===== config.mk =====
export PLATFORM = asap7
export DESIGN_NAME = hazard_ctrl
export DESIGN_NICKNAME = d
export VERILOG_FILES = /design/src/rtl/hazard_ctrl.sv
export SDC_FILE = /design/constraint.sdc
export NUM_CORES = 1
export LEC_CHECK = 0
export BUFFER_PORTS_ARGS = -buffer_cell BUFx4_ASAP7_75t_R
export CAP_MARGIN = 40
export CORE_UTILIZATION = 25
export CORNER = BC
export CTS_CLUSTER_SIZE = 16
export DETAILED_ROUTE_END_ITERATION = 16
export GPL_TIMING_DRIVEN = 0
export SYNTH_ARGS = -nofsm -noshare
export SYNTH_HDL_FRONTEND = slang
export SYNTH_SLANG_ARGS = --single-unit

===== constraint.sdc =====
# times in ps, capacitances in fF
create_clock -name clk -period 620 [get_ports clk]
set_clock_uncertainty 10 [all_clocks]
set_input_delay 31 -clock clk [delete_from_list [all_inputs] [get_ports clk]]
set_output_delay 31 -clock clk [all_outputs]
set_load 5 [all_outputs]

===== src/rtl/hazard_ctrl.sv =====
// rtl/hazard_ctrl.sv - pipeline sequencing controller: load-use, branch flush, memory wait with timeout
module hazard_ctrl #(
  parameter int unsigned MEM_TIMEOUT = 16
) (
  input  logic        clk,
  input  logic        rst_n,
  input  logic [2:0]  id_rs,
  input  logic [2:0]  id_rt,
  input  logic        id_uses_rs,
  input  logic        id_uses_rt,
  input  logic        ex_mem_read,
  input  logic [2:0]  ex_dest,
  input  logic        ex_branch_taken,
  input  logic        ex_halt,
  input  logic        mem_access,
  input  logic        mem_ready,
  output logic        pc_write,
  output logic        if_id_write,
  output logic        if_id_flush,
  output logic        id_ex_flush,
  output logic        pipe_hold,
  output logic        halted,
  output logic        mem_error,
  output logic [15:0] stall_cycles
);

  typedef enum logic [1:0] {RUN, MEM_WAIT, HALT} state_t;

  state_t      state_q, state_d;
  logic [15:0] wait_cnt_q, wait_cnt_d;
  logic [15:0] stall_cycles_q, stall_cycles_d;
  logic        mem_error_q, mem_error_d;
  logic        load_use;
  logic        mem_stall;

  // r0 is hardwired zero, so a load targeting it never blocks the ID instruction
  assign load_use = ex_mem_read && (ex_dest != 3'd0) &&
                    ((id_uses_rs && (id_rs == ex_dest)) ||
                     (id_uses_rt && (id_rt == ex_dest)));

  // HALT ignores the memory port; RUN and MEM_WAIT both honour a pending access
  assign mem_stall = (state_q != HALT) && mem_access && !mem_ready;

  // Combinational pipeline controls in priority order; reset forces every stage to take a NOP
  always_comb begin
    pc_write    = 1'b1;
    if_id_write = 1'b1;
    if_id_flush = 1'b0;
    id_ex_flush = 1'b0;
    pipe_hold   = 1'b0;
    if (!rst_n) begin
      pc_write    = 1'b0;
      if_id_write = 1'b0;
      if_id_flush = 1'b1;
      id_ex_flush = 1'b1;
    end else if (state_q == HALT || mem_stall) begin
      // EX stays frozen, so a branch or load-use in flight is re-presented after the hold
      pc_write    = 1'b0;
      if_id_write = 1'b0;
      pipe_hold   = 1'b1;
    end else if (ex_branch_taken) begin
      // The ID instruction is squashed anyway, so a coincident load-use is moot
      if_id_flush = 1'b1;
      id_ex_flush = 1'b1;
    end else if (load_use) begin
      pc_write    = 1'b0;
      if_id_write = 1'b0;
      id_ex_flush = 1'b1;
    end
  end

  // Next state, wait timer and sticky timeout flag
  always_comb begin
    state_d     = state_q;
    wait_cnt_d  = wait_cnt_q;
    mem_error_d = mem_error_q;
    case (state_q)
      RUN: begin
        if (mem_stall) begin
          state_d    = MEM_WAIT;
          wait_cnt_d = 16'd0;
        end else if (ex_halt) begin
          state_d = HALT;
        end
      end
      MEM_WAIT: begin
        if (mem_ready) begin
          state_d    = RUN;
          wait_cnt_d = 16'd0;
        end else if (wait_cnt_q == 16'(MEM_TIMEOUT - 1)) begin
          state_d     = HALT;
          wait_cnt_d  = 16'd0;
          mem_error_d = 1'b1;
        end else begin
          wait_cnt_d = wait_cnt_q + 16'd1;
        end
      end
      HALT:    state_d = HALT;
      default: state_d = RUN;
    endcase
  end

  // Saturating count of cycles in which the PC did not advance, frozen once halted
  always_comb begin
    stall_cycles_d = stall_cycles_q;
    if (state_q != HALT && !pc_write && stall_cycles_q != 16'hFFFF) begin
      stall_cycles_d = stall_cycles_q + 16'd1;
    end
  end

  // State registers with asynchronous active-low reset
  always_ff @(posedge clk or negedge rst_n) begin
    if (!rst_n) begin
      state_q        <= RUN;
      wait_cnt_q     <= 16'd0;
      stall_cycles_q <= 16'd0;
      mem_error_q    <= 1'b0;
    end else begin
      state_q        <= state_d;
      wait_cnt_q     <= wait_cnt_d;
      stall_cycles_q <= stall_cycles_d;
      mem_error_q    <= mem_error_d;
    end
  end

  assign halted       = (state_q == HALT);
  assign mem_error    = mem_error_q;
  assign stall_cycles = stall_cycles_q;

endmodule


==> Word level (Yosys, flattened, before mapping) <==
Cells that the tools add are included.
{ "op_classes": {"n_addsub": 2, "eq_ne": 10, "mux": 22, "n_bitwise": 1, "reduce_logical": 18} }
{ "op_table": {"columns": ["operator", "count"], "rows": [
  ["2-to-1 mux 16 bit", 3],
  ["adder 16 x 1 -> 16 bit, second input constant", 2],
  ["case mux 16 bit (2 select lines)", 1],
  ["equality test 16 x 4 -> 1 bit, second input constant", 1],
  ["inequality test 16 bit, second input constant", 1],
  ["2-to-1 mux 1 bit", 13],
  ["logical AND 1 bit", 8],
  ["2-to-1 mux 2 bit", 4],
  ["equality test 3 bit", 2],
  ["inequality test 3 bit, second input constant", 2],
  ["case mux 2 bit (3 select lines)", 1],
  ["inequality test 2 bit, second input constant", 2],
  ["AND reduction 2 bit", 2],
  ["AND reduction 3 bit", 1],
  ["nonzero test 3 bit", 1],
  ["equality test 2 x 1 -> 1 bit, second input constant", 1],
  ["equality test 2 bit, second input constant", 1],
  ["logical NOT 1 bit", 2],
  ["logical NOT 2 bit", 1],
  ["logical OR 1 bit", 2],
  ["nonzero test 2 bit", 1],
  ["NOT 1 bit", 1]
]} }
{ "word_totals": {"ff_bits": 35, "inputBits": 18, "out_inout_bits": 23, "word_cells": 57} }

==> Logic depth before layout (Yosys ltp) <==
Gate-level depths: netlist of run 1.
{ "logic_depth": {"word_depth": 11, "mapped_depth": 8, "ltp_nobuf": 6} }

==> Least setup slack after synthesis of run 1 <==
OpenSTA, ideal clock, no wires.
{ "synth_timing": {"kind": "register to register", "startpoint": "register wait_cnt_q[1]", "endpoint": "register wait_cnt_q[15]", "setup_time_ps": 14.6, "arrival_ps": 206.2, "required_ps": 595.4, "setup_slack_ps": 389.2, "stages_incl_launch_ff": 8, "n_path_buf": 1, "synth_period_minus_slack_ps": 230.8, "cell_sequence": "DFFASRHQNx1 > BUFx6f > OR4x1 > OR2x2 > OR4x2 > OR3x1 > XOR2x2 > AND2x4"} }
{ "synth_between": {"elab_chain_len": 4, "word_cells_on_any_way": 5, "cone_classes": "add/sub: 1; eq/ne: 1; mux: 3"} }
{ "synth_rtl": {"columns": ["element", "line", "source"], "rows": [
  ["start, declared", "30", "logic [15:0] wait_cnt_q, wait_cnt_d;"],
  ["start signal, assigned", "120", "wait_cnt_q <= wait_cnt_d;"],
  ["adder 16 x 1 -> 16 bit or equality test 16 x 4 -> 1 bit (tied branches)", "95, 90", null],
  ["2-to-1 mux 16 bit (*)", "90", "end else if (wait_cnt_q == 16'(MEM_TIMEOUT - 1)) begin"],
  ["2-to-1 mux 16 bit (*)", "87", "if (mem_ready) begin"],
  ["case mux 16 bit (2 select lines) (*)", "77", "case (state_q)"]
]} }
Mark *: on every way between the ends. The rest lies on a longest branch, timed or not.
A chain may end at the register's enable or synchronous reset.

==> Final worst setup path of run 1 <==
{ "layout_timing": {"startpoint": "register wait_cnt_q[2]", "endpoint": "register wait_cnt_q[15]"} }
Same word-level chain as after synthesis.

==> results of run 1 <==
-- placed cells by master (no fill, tap or decap) --
master        n
AND2x2       10
AND2x4        1
AND3x1        6
AND4x1        5
AND5x1        1
AO21x1        8
AO21x2        1
AOI21x1       3
BUFx2         5
BUFx4        45
BUFx6f        3
DFFASRHQNx1  35
INVx1        25
INVx2         1
INVx3         2
NAND2x1       7
NOR2x1        3
NOR3x1        2
OA211x2       2
OA21x2        5
OA31x2        1
OAI21x1      13
OAI22x1       1
OR2x2         7
OR3x1        15
OR4x1        10
OR4x2         1
OR5x1         6
TIEHIx1      35
XNOR2x1       1
XNOR2x2      16
XOR2x2        5
-- sequential cells by signal, summed over array words and instances, names as in the netlist --
register / count
wait_cnt_q: 16
stall_cycles: 16
mem_error: 1
state_q: 2
-- area by class of cell --
cell class	instances	area [µm²]
clock inverter	2	0.146
tie	35	1.53
buffer	6	0.656
multi-input combinational	130	14.4
tap	78	2.27
inverter	26	1.15
fill	549	75.5
clock buffer	6	0.583
sequential	35	13.3
timing repair buffer	41	4.16
-- power by group --
group | switching (mW) | internal, mW
Sequential | 0.0238 | 0.0953
Combinational | 0.0568 | 0.0625
Clock | 0.0299 | 0.0231
Total | 0.110 | 0.181
-- worst max-delay path: stages, from the launching register on --
cell	delay, ps
DFFASRHQNx1	57
OR4x1	36
OR2x2	18
OR4x2	40
OR3x1	27
XOR2x2	27
AND2x4	13
-- per-stage QoR --
step	power, mW	cells	utilization [%]	cell area [µm²]	setup WS, ps
6_report	0.291	359	33.6	38.2	377
3_3_place_gp	0.240	350	32.9	37.4	380
2_1_floorplan	0.204	232	-	31.1	389
3_5_place_dp	0.241	350	32.9	37.4	379
5_1_grt	0.302	359	33.6	38.2	370
4_1_cts	0.294	359	33.6	38.2	377
-- cells by family (layout without fill, tap and decap cells) --
| group | after synthesis | count (layout) |
|---|---|---|
| other | 1 | 35 |
| buffers and inverters | 32 | 81 |
| and+or+nand+nor | 74 | 74 |
| xor gates and xnor gates | 22 | 22 |
| AOI/OAI and AO/OA | 34 | 34 |
| DFF | 35 | 35 |
-- routing by layer --
layer  vias to the layer above  global-route usage (%)
M1                         801                       -
M2                        1174                    9.28
M3                          92                    8.13
M4                          30                    1.57
M5                           0                    1.25
M6                           0                       0
M7                           -                       0
-- worst min-delay path by stage --
stage	start	endpoint	slack, ps	cells past startpoint
floorplan	rst_n	mem_error	4	0
global placement	stall_cycles[15]	stall_cycles[15]	30	1
detailed placement	stall_cycles[15]	stall_cycles[15]	30	1
CTS	rst_n	wait_cnt_q[15]	4	2
global route	rst_n	wait_cnt_q[15]	2	2
finish	rst_n	wait_cnt_q[15]	0.4	2
==> impl_metrics.ini, run 1 <==
[synth]
synth_largest_area_cell = DFFASRHQNx1
synth.distinct_cells = 30
synth_compound_area_share_pct = 12.8
synth_most_common_cell = DFFASRHQNx1
synthTopCellsByArea = DFFASRHQNx1 45%, XNOR2x2 8.7%, OAI21x1 5.1%
ys_seq_elements = 35
synth_area_um2 = 29.6
syn-mean-instance-area_um2 = 0.149
synthCells = 198
synth_seq_area_share_pct = 44.9
synth_top_area_share_pct = 44.9
yosys.area_share.simple_pct = 24.1
synth_xor_area_share_pct = 12.0
synth_commonest_cells = 35 x DFFASRHQNx1, 25 x INVx1, 16 x XNOR2x2, 15 x OR3x1, 13 x OAI21x1
synth_comb_area_leader = simple AND/OR/NAND/NOR gates
yosys_warnings = 1
async_flop_share_pct = 100
synthAdderAreaFrac_pct = 0
synthFlopType = DFFASRHQNx1

[worst_setup_path]
reg2reg_slack_ps = 377
cp-end-kind = flip-flop
crit_required_ps = 638
critPathKind = reg2reg
startpoint = wait_cnt_q[2]
r2r_start = wait_cnt_q[2]
startpoint_type = flip-flop
crit_end = wait_cnt_q[15]
worstRegToRegCells = 6
cp_max_fo = 6
arrival_ps = 262
r2r-end = wait_cnt_q[15]

[run]
drv_cap = 0

[place]
gp_congestion = 0.503
dp_hpwl_um = 421
port_buffers = 40

[global_routing]
grt_usage_pct = 4.13
grt_max_degree = 40
grt_pass1_vias = 1990
grt_overflow = 0
grt_first_pass_wirelength_um = 904

[power]
power_leakage_nw = 20.2
powerDensity_nw_per_um2 = 7620
ir_drop_uv = 3190

[layout]
layout-drive-gt1-share_pct = 37.4
area_growth_pct = 29.2
num_antenna_cells = 0
nets = 298

[outcome]
status = complete, no violations

[sta]
timing.setup.tns_ps = 0
finalMaxSlewViolations = 0
rsz0062_at_grt = false
fin_crit_sh_pct = 39.2
period_minus_slack_ps = 243
hold_viol_final = 0
hold_ws_ps = 0.413
relSlewSlack_pct = 75.1
max_freq_ghz = 4.11
setup_viol = 0
tightest_slew_ps = 79.8

[clocking]
cts.sinks = 35
cts_buffers = 5
worst_setup_hold_path_clk_slew_ps = 17
cts_resized = 0
clock_latency_ps = 41
tritoncts = done
cts-root-buf = BUFx4
cts_buffer_depth = 2
cts_setup_buffers = 0
h-tree-depth = 2
hold_buffers = 1

[floorplanning]
die_w_um = 12.9
die_y_um = 12.9
ios = 41
initial_utilization_pct = 26.0
coreArea_um2 = 114
dieArea_um2 = 166
core.rowCount = 39

[detailed_routing]
route.detailed.drc = 0
wl_m4_um = 38
dr_wl_m3_um = 269
wl_per_cell_um = 1.52
drt_iter0_markers = 71
via_per_inst = 5.84
firstDrtPassIters = 2
wl_m2_um = 216
dr.max_layer_used = M5
routed_wl_um = 547
antenna_left = 0
vias = 2097

[worst_hold_path]
hold_path_class = in2async
Power figures use the tool's default switching activity.
==> run 2, diff against run 1 <==
Clock period 620 ps to 198 ps, I/O delays scaled along.
==> run 2 against run 1 <==
  * The run now ends with negative setup slack unresolved
  * Final area rose by 9.5%
  * Non-clock buffer count increased by 26
  * Register-to-register slack lost 400 ps
  * Via count is 5.0% higher
  * Critical path depth unchanged
  * Power rose to 3.5 times the previous value
  * Routed wire length rose by 9.1%
  * Die area stayed put
  * First-iteration DRC count fell by 58%
  * Sequential power rose to 3.0 times the previous value
  * Critical path type unchanged
  * Critical endpoint unchanged
==> impl_metrics.ini, run 2 (synthesis results as in run 1) <==
[worst_setup_path]
startpoint_type = flip-flop
critPathKind = reg2reg
cp-end-kind = flip-flop
arrival_ps = 237
cp_max_fo = 4
crit_required_ps = 216

[detailed_routing]
wl_m2_um = 227
wl_per_cell_um = 1.55
route.detailed.drc = 0
antenna_left = 0
firstDrtPassIters = 3
dr_wl_m3_um = 292
wl_m4_um = 43
vias = 2201
drt_iter0_markers = 30
routed_wl_um = 597
via_per_inst = 5.72

[power]
ir_drop_uv = 10800
power_leakage_nw = 25.1
powerDensity_nw_per_um2 = 24100
total_power_mw = 1.01

[clocking]
cts_buffer_depth = 2
clock_latency_ps = 41
h-tree-depth = 2
tritoncts = done
cts_buffers = 5
cts-root-buf = BUFx4
worst_setup_hold_path_clk_slew_ps = 17
cts.sinks = 35

[layout]
final_cell_mix = 42 x BUFx4, 35 x DFFASRHQNx1, 35 x TIEHIx1, 23 x INVx1, 22 x BUFx3
final_core_util_pct = 36.8
layout-drive-gt1-share_pct = 45.6
layout_commonest_cell = BUFx4
nets = 324
area_growth_pct = 41.5
num_antenna_cells = 0

[place]
gp_congestion = 0.527
port_buffers = 40
dp_hpwl_um = 421

[global_routing]
grt_overflow = 0
grt_usage_pct = 4.69
grt_first_pass_wirelength_mm = 1.01
grt_pass1_vias = 2214
grt_max_degree = 36

[floorplanning]
dieArea_um2 = 166
ios = 41
coreArea_um2 = 114
initial_utilization_pct = 26.0
die_w_um = 12.9
core.rowCount = 39
die_y_um = 12.9

[sta]
hold_viol_final = 0
fin_crit_sh_pct = 111
rsz0062_at_grt = true
relSlewSlack_pct = 62.8
finalMaxSlewViolations = 0
setup_viol = 28
fin_ws_ps = -20.8
tightest_slew_ps = 119
period_minus_slack_ps = 219
max_freq_ghz = 4.57

[worst_hold_path]
hold_path_class = in2reg

[run]
drv_cap = 0

[outcome]
status = finished with violations
violations = negative setup slack
[run 2: timing repair]
item                       4_1_cts  5_1_grt
setup endpoints to repair       33       33
gates cloned                     1        0
hold buffers                     3        0
hold endpoints to repair        36        0
gates resized for setup         21        1
setup buffers                   23        4
pin swaps                       27        8
[run 2: layout make-up]
class	count	area, µm²
inverter	26	1.18
tie	35	1.53
multi-input combinational	130	15.1
buffer	2	0.292
clock inverter	1	0.0729
tap	78	2.27
clock buffer	7	0.919
sequential	35	13.3
fill	548	71.9
timing repair buffer	71	7.20
[run 2: power breakdown]
group          internal, mW  total (mW)  switching [mW]  leakage (nW)
clock                 0.120       0.212          0.0930         0.810
sequential            0.298       0.360          0.0619          3.91
combinational         0.227       0.436           0.209          20.4
total                 0.645        1.01           0.364          25.1
[run 2: final timing paths]
kind                                   from  slack [ps]  depth (start not counted)               end
setup reg to reg              wait_cnt_q[3]         -21                          6    wait_cnt_q[15]
max in group asynchronous             rst_n         143                          3    wait_cnt_q[13]
hold / removal                      ex_halt           2                          4        state_q[1]
setup / recovery              wait_cnt_q[3]         -21                          6    wait_cnt_q[15]
min in group asynchronous             rst_n           6                          3  stall_cycles[10]
hold reg to reg            stall_cycles[15]          31                          1  stall_cycles[15]
[run 2: routing by layer]
layer / share of wire [%] / vias up / GRT usage (%)
M7: 0 / - / 0
M6: 0 / 0 / 0
M5: 5.5 / 0 / 1.92
M4: 7.2 / 30 / 1.67
M3: 49 / 109 / 9.38
M2: 38 / 1210 / 10.0
M1: - / 852 / -
[run 2: critical path: stages (launching register included)]
cell and delay, ps:
DFFASRHQNx1 51, OR4x1 31, OR2x2 17, OR4x2 32, OR3x1 25, XOR2x2 26, AND2x4 13
[run 2: stage by stage]
stage,setup TNS (ps),hold WS (ps),area [µm²],worst slack [ps],instances
after floorplan,-303,-17.0,31.2,-32.7,232
after global placement,-565,14.9,37.6,-40.6,350
after detailed placement,-557,15.0,37.6,-39.7,350
after CTS,-392,0.725,41.8,-23.4,383
after global routing,-453,1.99,41.8,-24.6,385
final,-323,1.57,41.8,-20.8,385
==> run 3, diff against run 2 <==
Settings changed: HOLD_SLACK_MARGIN set to 2.0.
==> run 3 against run 2 <==
  * The flow still finishes with violations (negative setup slack)
  * First-iteration DRC count increased by 3.3%
  * Sequential cell count unchanged
  * Core utilization increased by 0.14 points
  * Global-route usage about the same
  * Routed wire length unchanged
  * Critical path depth unchanged
  * Final area increased by 0.38%
  * Largest power group unchanged
==> impl_metrics.ini, run 3 (synthesis results as in run 1) <==
[sta]
fin_ws_ps = -20.9
relSlewSlack_pct = 62.8
rsz0062_at_grt = true
tightest_slew_ps = 119
hold_viol_final = 0
setup_viol = 28
fin_crit_sh_pct = 111
period_minus_slack_ps = 219
max_freq_ghz = 4.57
finalMaxSlewViolations = 0

[clocking]
cts-root-buf = BUFx4
tritoncts = done
cts.sinks = 35
cts_buffers = 5
cts_buffer_depth = 2
worst_setup_hold_path_clk_slew_ps = 17
clock_latency_ps = 41
h-tree-depth = 2

[worst_setup_path]
slowest_delay_ps = 51
cp_max_fo = 4
cp-end-kind = flip-flop
startpoint_type = flip-flop
startpoint = wait_cnt_q[3]
crit_buf_inv = 0
critPathTopFamily = simple AND/OR/NAND/NOR gates
slowest_stage = DFFASRHQNx1
reg2reg_slack_ps = -21
path_cells = OR4x1 -> OR2x2 -> OR4x2 -> OR3x1 -> XOR2x2 -> AND2x4
r2r_start = wait_cnt_q[3]
arrival_ps = 237
crit_required_ps = 216
critPathKind = reg2reg

[layout]
nets = 326
final_cell_mix = 42 x BUFx4, 35 x DFFASRHQNx1, 35 x TIEHIx1, 23 x INVx1, 23 x BUFx3
num_antenna_cells = 0
layout-drive-gt1-share_pct = 46.0
final_cell_count_no_fill = 387
layout_commonest_cell = BUFx4
final_core_util_pct = 36.9
fillerInstances = 549
multi_input_area_um2 = 15.1
area_growth_pct = 42.0
seq_area_um2 = 13.3

[place]
port_buffers = 40
gp_congestion = 0.527
dp_hpwl_um = 421
placed_cells = 350

[global_routing]
grt_max_degree = 36
grt_first_pass_wirelength_mm = 1.01
grt_pass1_vias = 2220
grt_overflow = 0
grt_usage_pct = 4.68

[detailed_routing]
routed_wl_um = 597
vias = 2206
route.detailed.drc = 0
via_per_inst = 5.70
firstDrtPassIters = 3
drt_iter0_markers = 31
antenna_left = 0
wl_per_cell_um = 1.54

[floorplanning]
dieArea_um2 = 166
die_w_um = 12.9
die_y_um = 12.9
core.rowCount = 39
initial_utilization_pct = 26.0
ios = 41
coreArea_um2 = 114

[power]
ir_drop_uv = 10800
power_leakage_nw = 25.2
powerDensity_nw_per_um2 = 24000

[outcome]
status = finished with violations
violations = negative setup slack

[run]
drv_cap = 0

[worst_hold_path]
worstHoldStart = mem_access
hold_path_class = in2reg
==> run 3: changes by cell type in the layout (fill, tap and decap cells not counted), sizes merged <==
cell | previous run | this run
BUF | 80 | 82
==> run 3: worst reg2reg max path: stages, from the launching register on <==
cell         delay, ps
DFFASRHQNx1         51
OR4x1               31
OR2x2               17
OR4x2               32
OR3x1               25
XOR2x2              26
AND2x4              13
==> run 3: cell type report <==
type                            count  area share [%]
Inverter                           26            2.81
Buffer                              2           0.694
Timing Repair Buffer               73            17.5
Clock buffer                        7            2.19
Sequential cell                    35            31.6
Tie cell                           35            3.65
Clock inverter                      1           0.174
Tap cell                           78            5.42
Multi-Input combinational cell    130            35.9
==> run 3: repair_timing <==
action | CTS | global route
resized for setup | 21 | 1
setup endpoints to repair | 33 | 33
gates cloned | 1 | 0
pin swaps | 27 | 8
setup buffers | 23 | 5
hold endpoints to repair | 37 | 0
hold buffers | 4 | 0
==> run 3: path summary, 6_finish.rpt <==
| check | to | depth (start not counted) |
|---|---|---|
| hold reg to reg | stall_cycles[15] | 1 |
| setup / recovery | wait_cnt_q[15] | 6 |
| setup reg to reg | wait_cnt_q[15] | 6 |
| max in group asynchronous | wait_cnt_q[13] | 3 |
| min in group asynchronous | stall_cycles[10] | 3 |
| hold / removal | state_q[0] | 5 |
==> run 3: where the power goes <==
part | leakage (nW) | switching [mW] | internal, mW | total, mW
clock | 0.810 | 0.0930 | 0.120 | 0.212
sequential | 3.91 | 0.0620 | 0.298 | 0.361
combinational | 20.5 | 0.210 | 0.227 | 0.436
==> run 3: per-layer routing <==
metal,wire [µm],global-route usage [%]
M7,0,0
M6,0,0
M5,31,1.82
M4,43,1.67
M3,295,9.46
M2,227,9.98
==> run 3: per-stage QoR <==
| stage | worst slack (ps) | TNS, ps | power, mW | hold WS [ps] | instance area, µm² |
|---|---|---|---|---|---|
| 4_1_cts | -23.4 | -392 | 1.03 | 4.03 | 41.8 |
| 3_5_place_dp | -39.7 | -557 | 0.754 | 15.0 | 37.6 |
| 6_report | -20.9 | -322 | 1.01 | 4.55 | 42.0 |
| 3_3_place_gp | -40.6 | -565 | 0.752 | 14.9 | 37.6 |
| 2_1_floorplan | -32.7 | -303 | 0.640 | -17.0 | 31.2 |
| 5_1_grt | -24.6 | -453 | 1.04 | 5.44 | 42.0 |
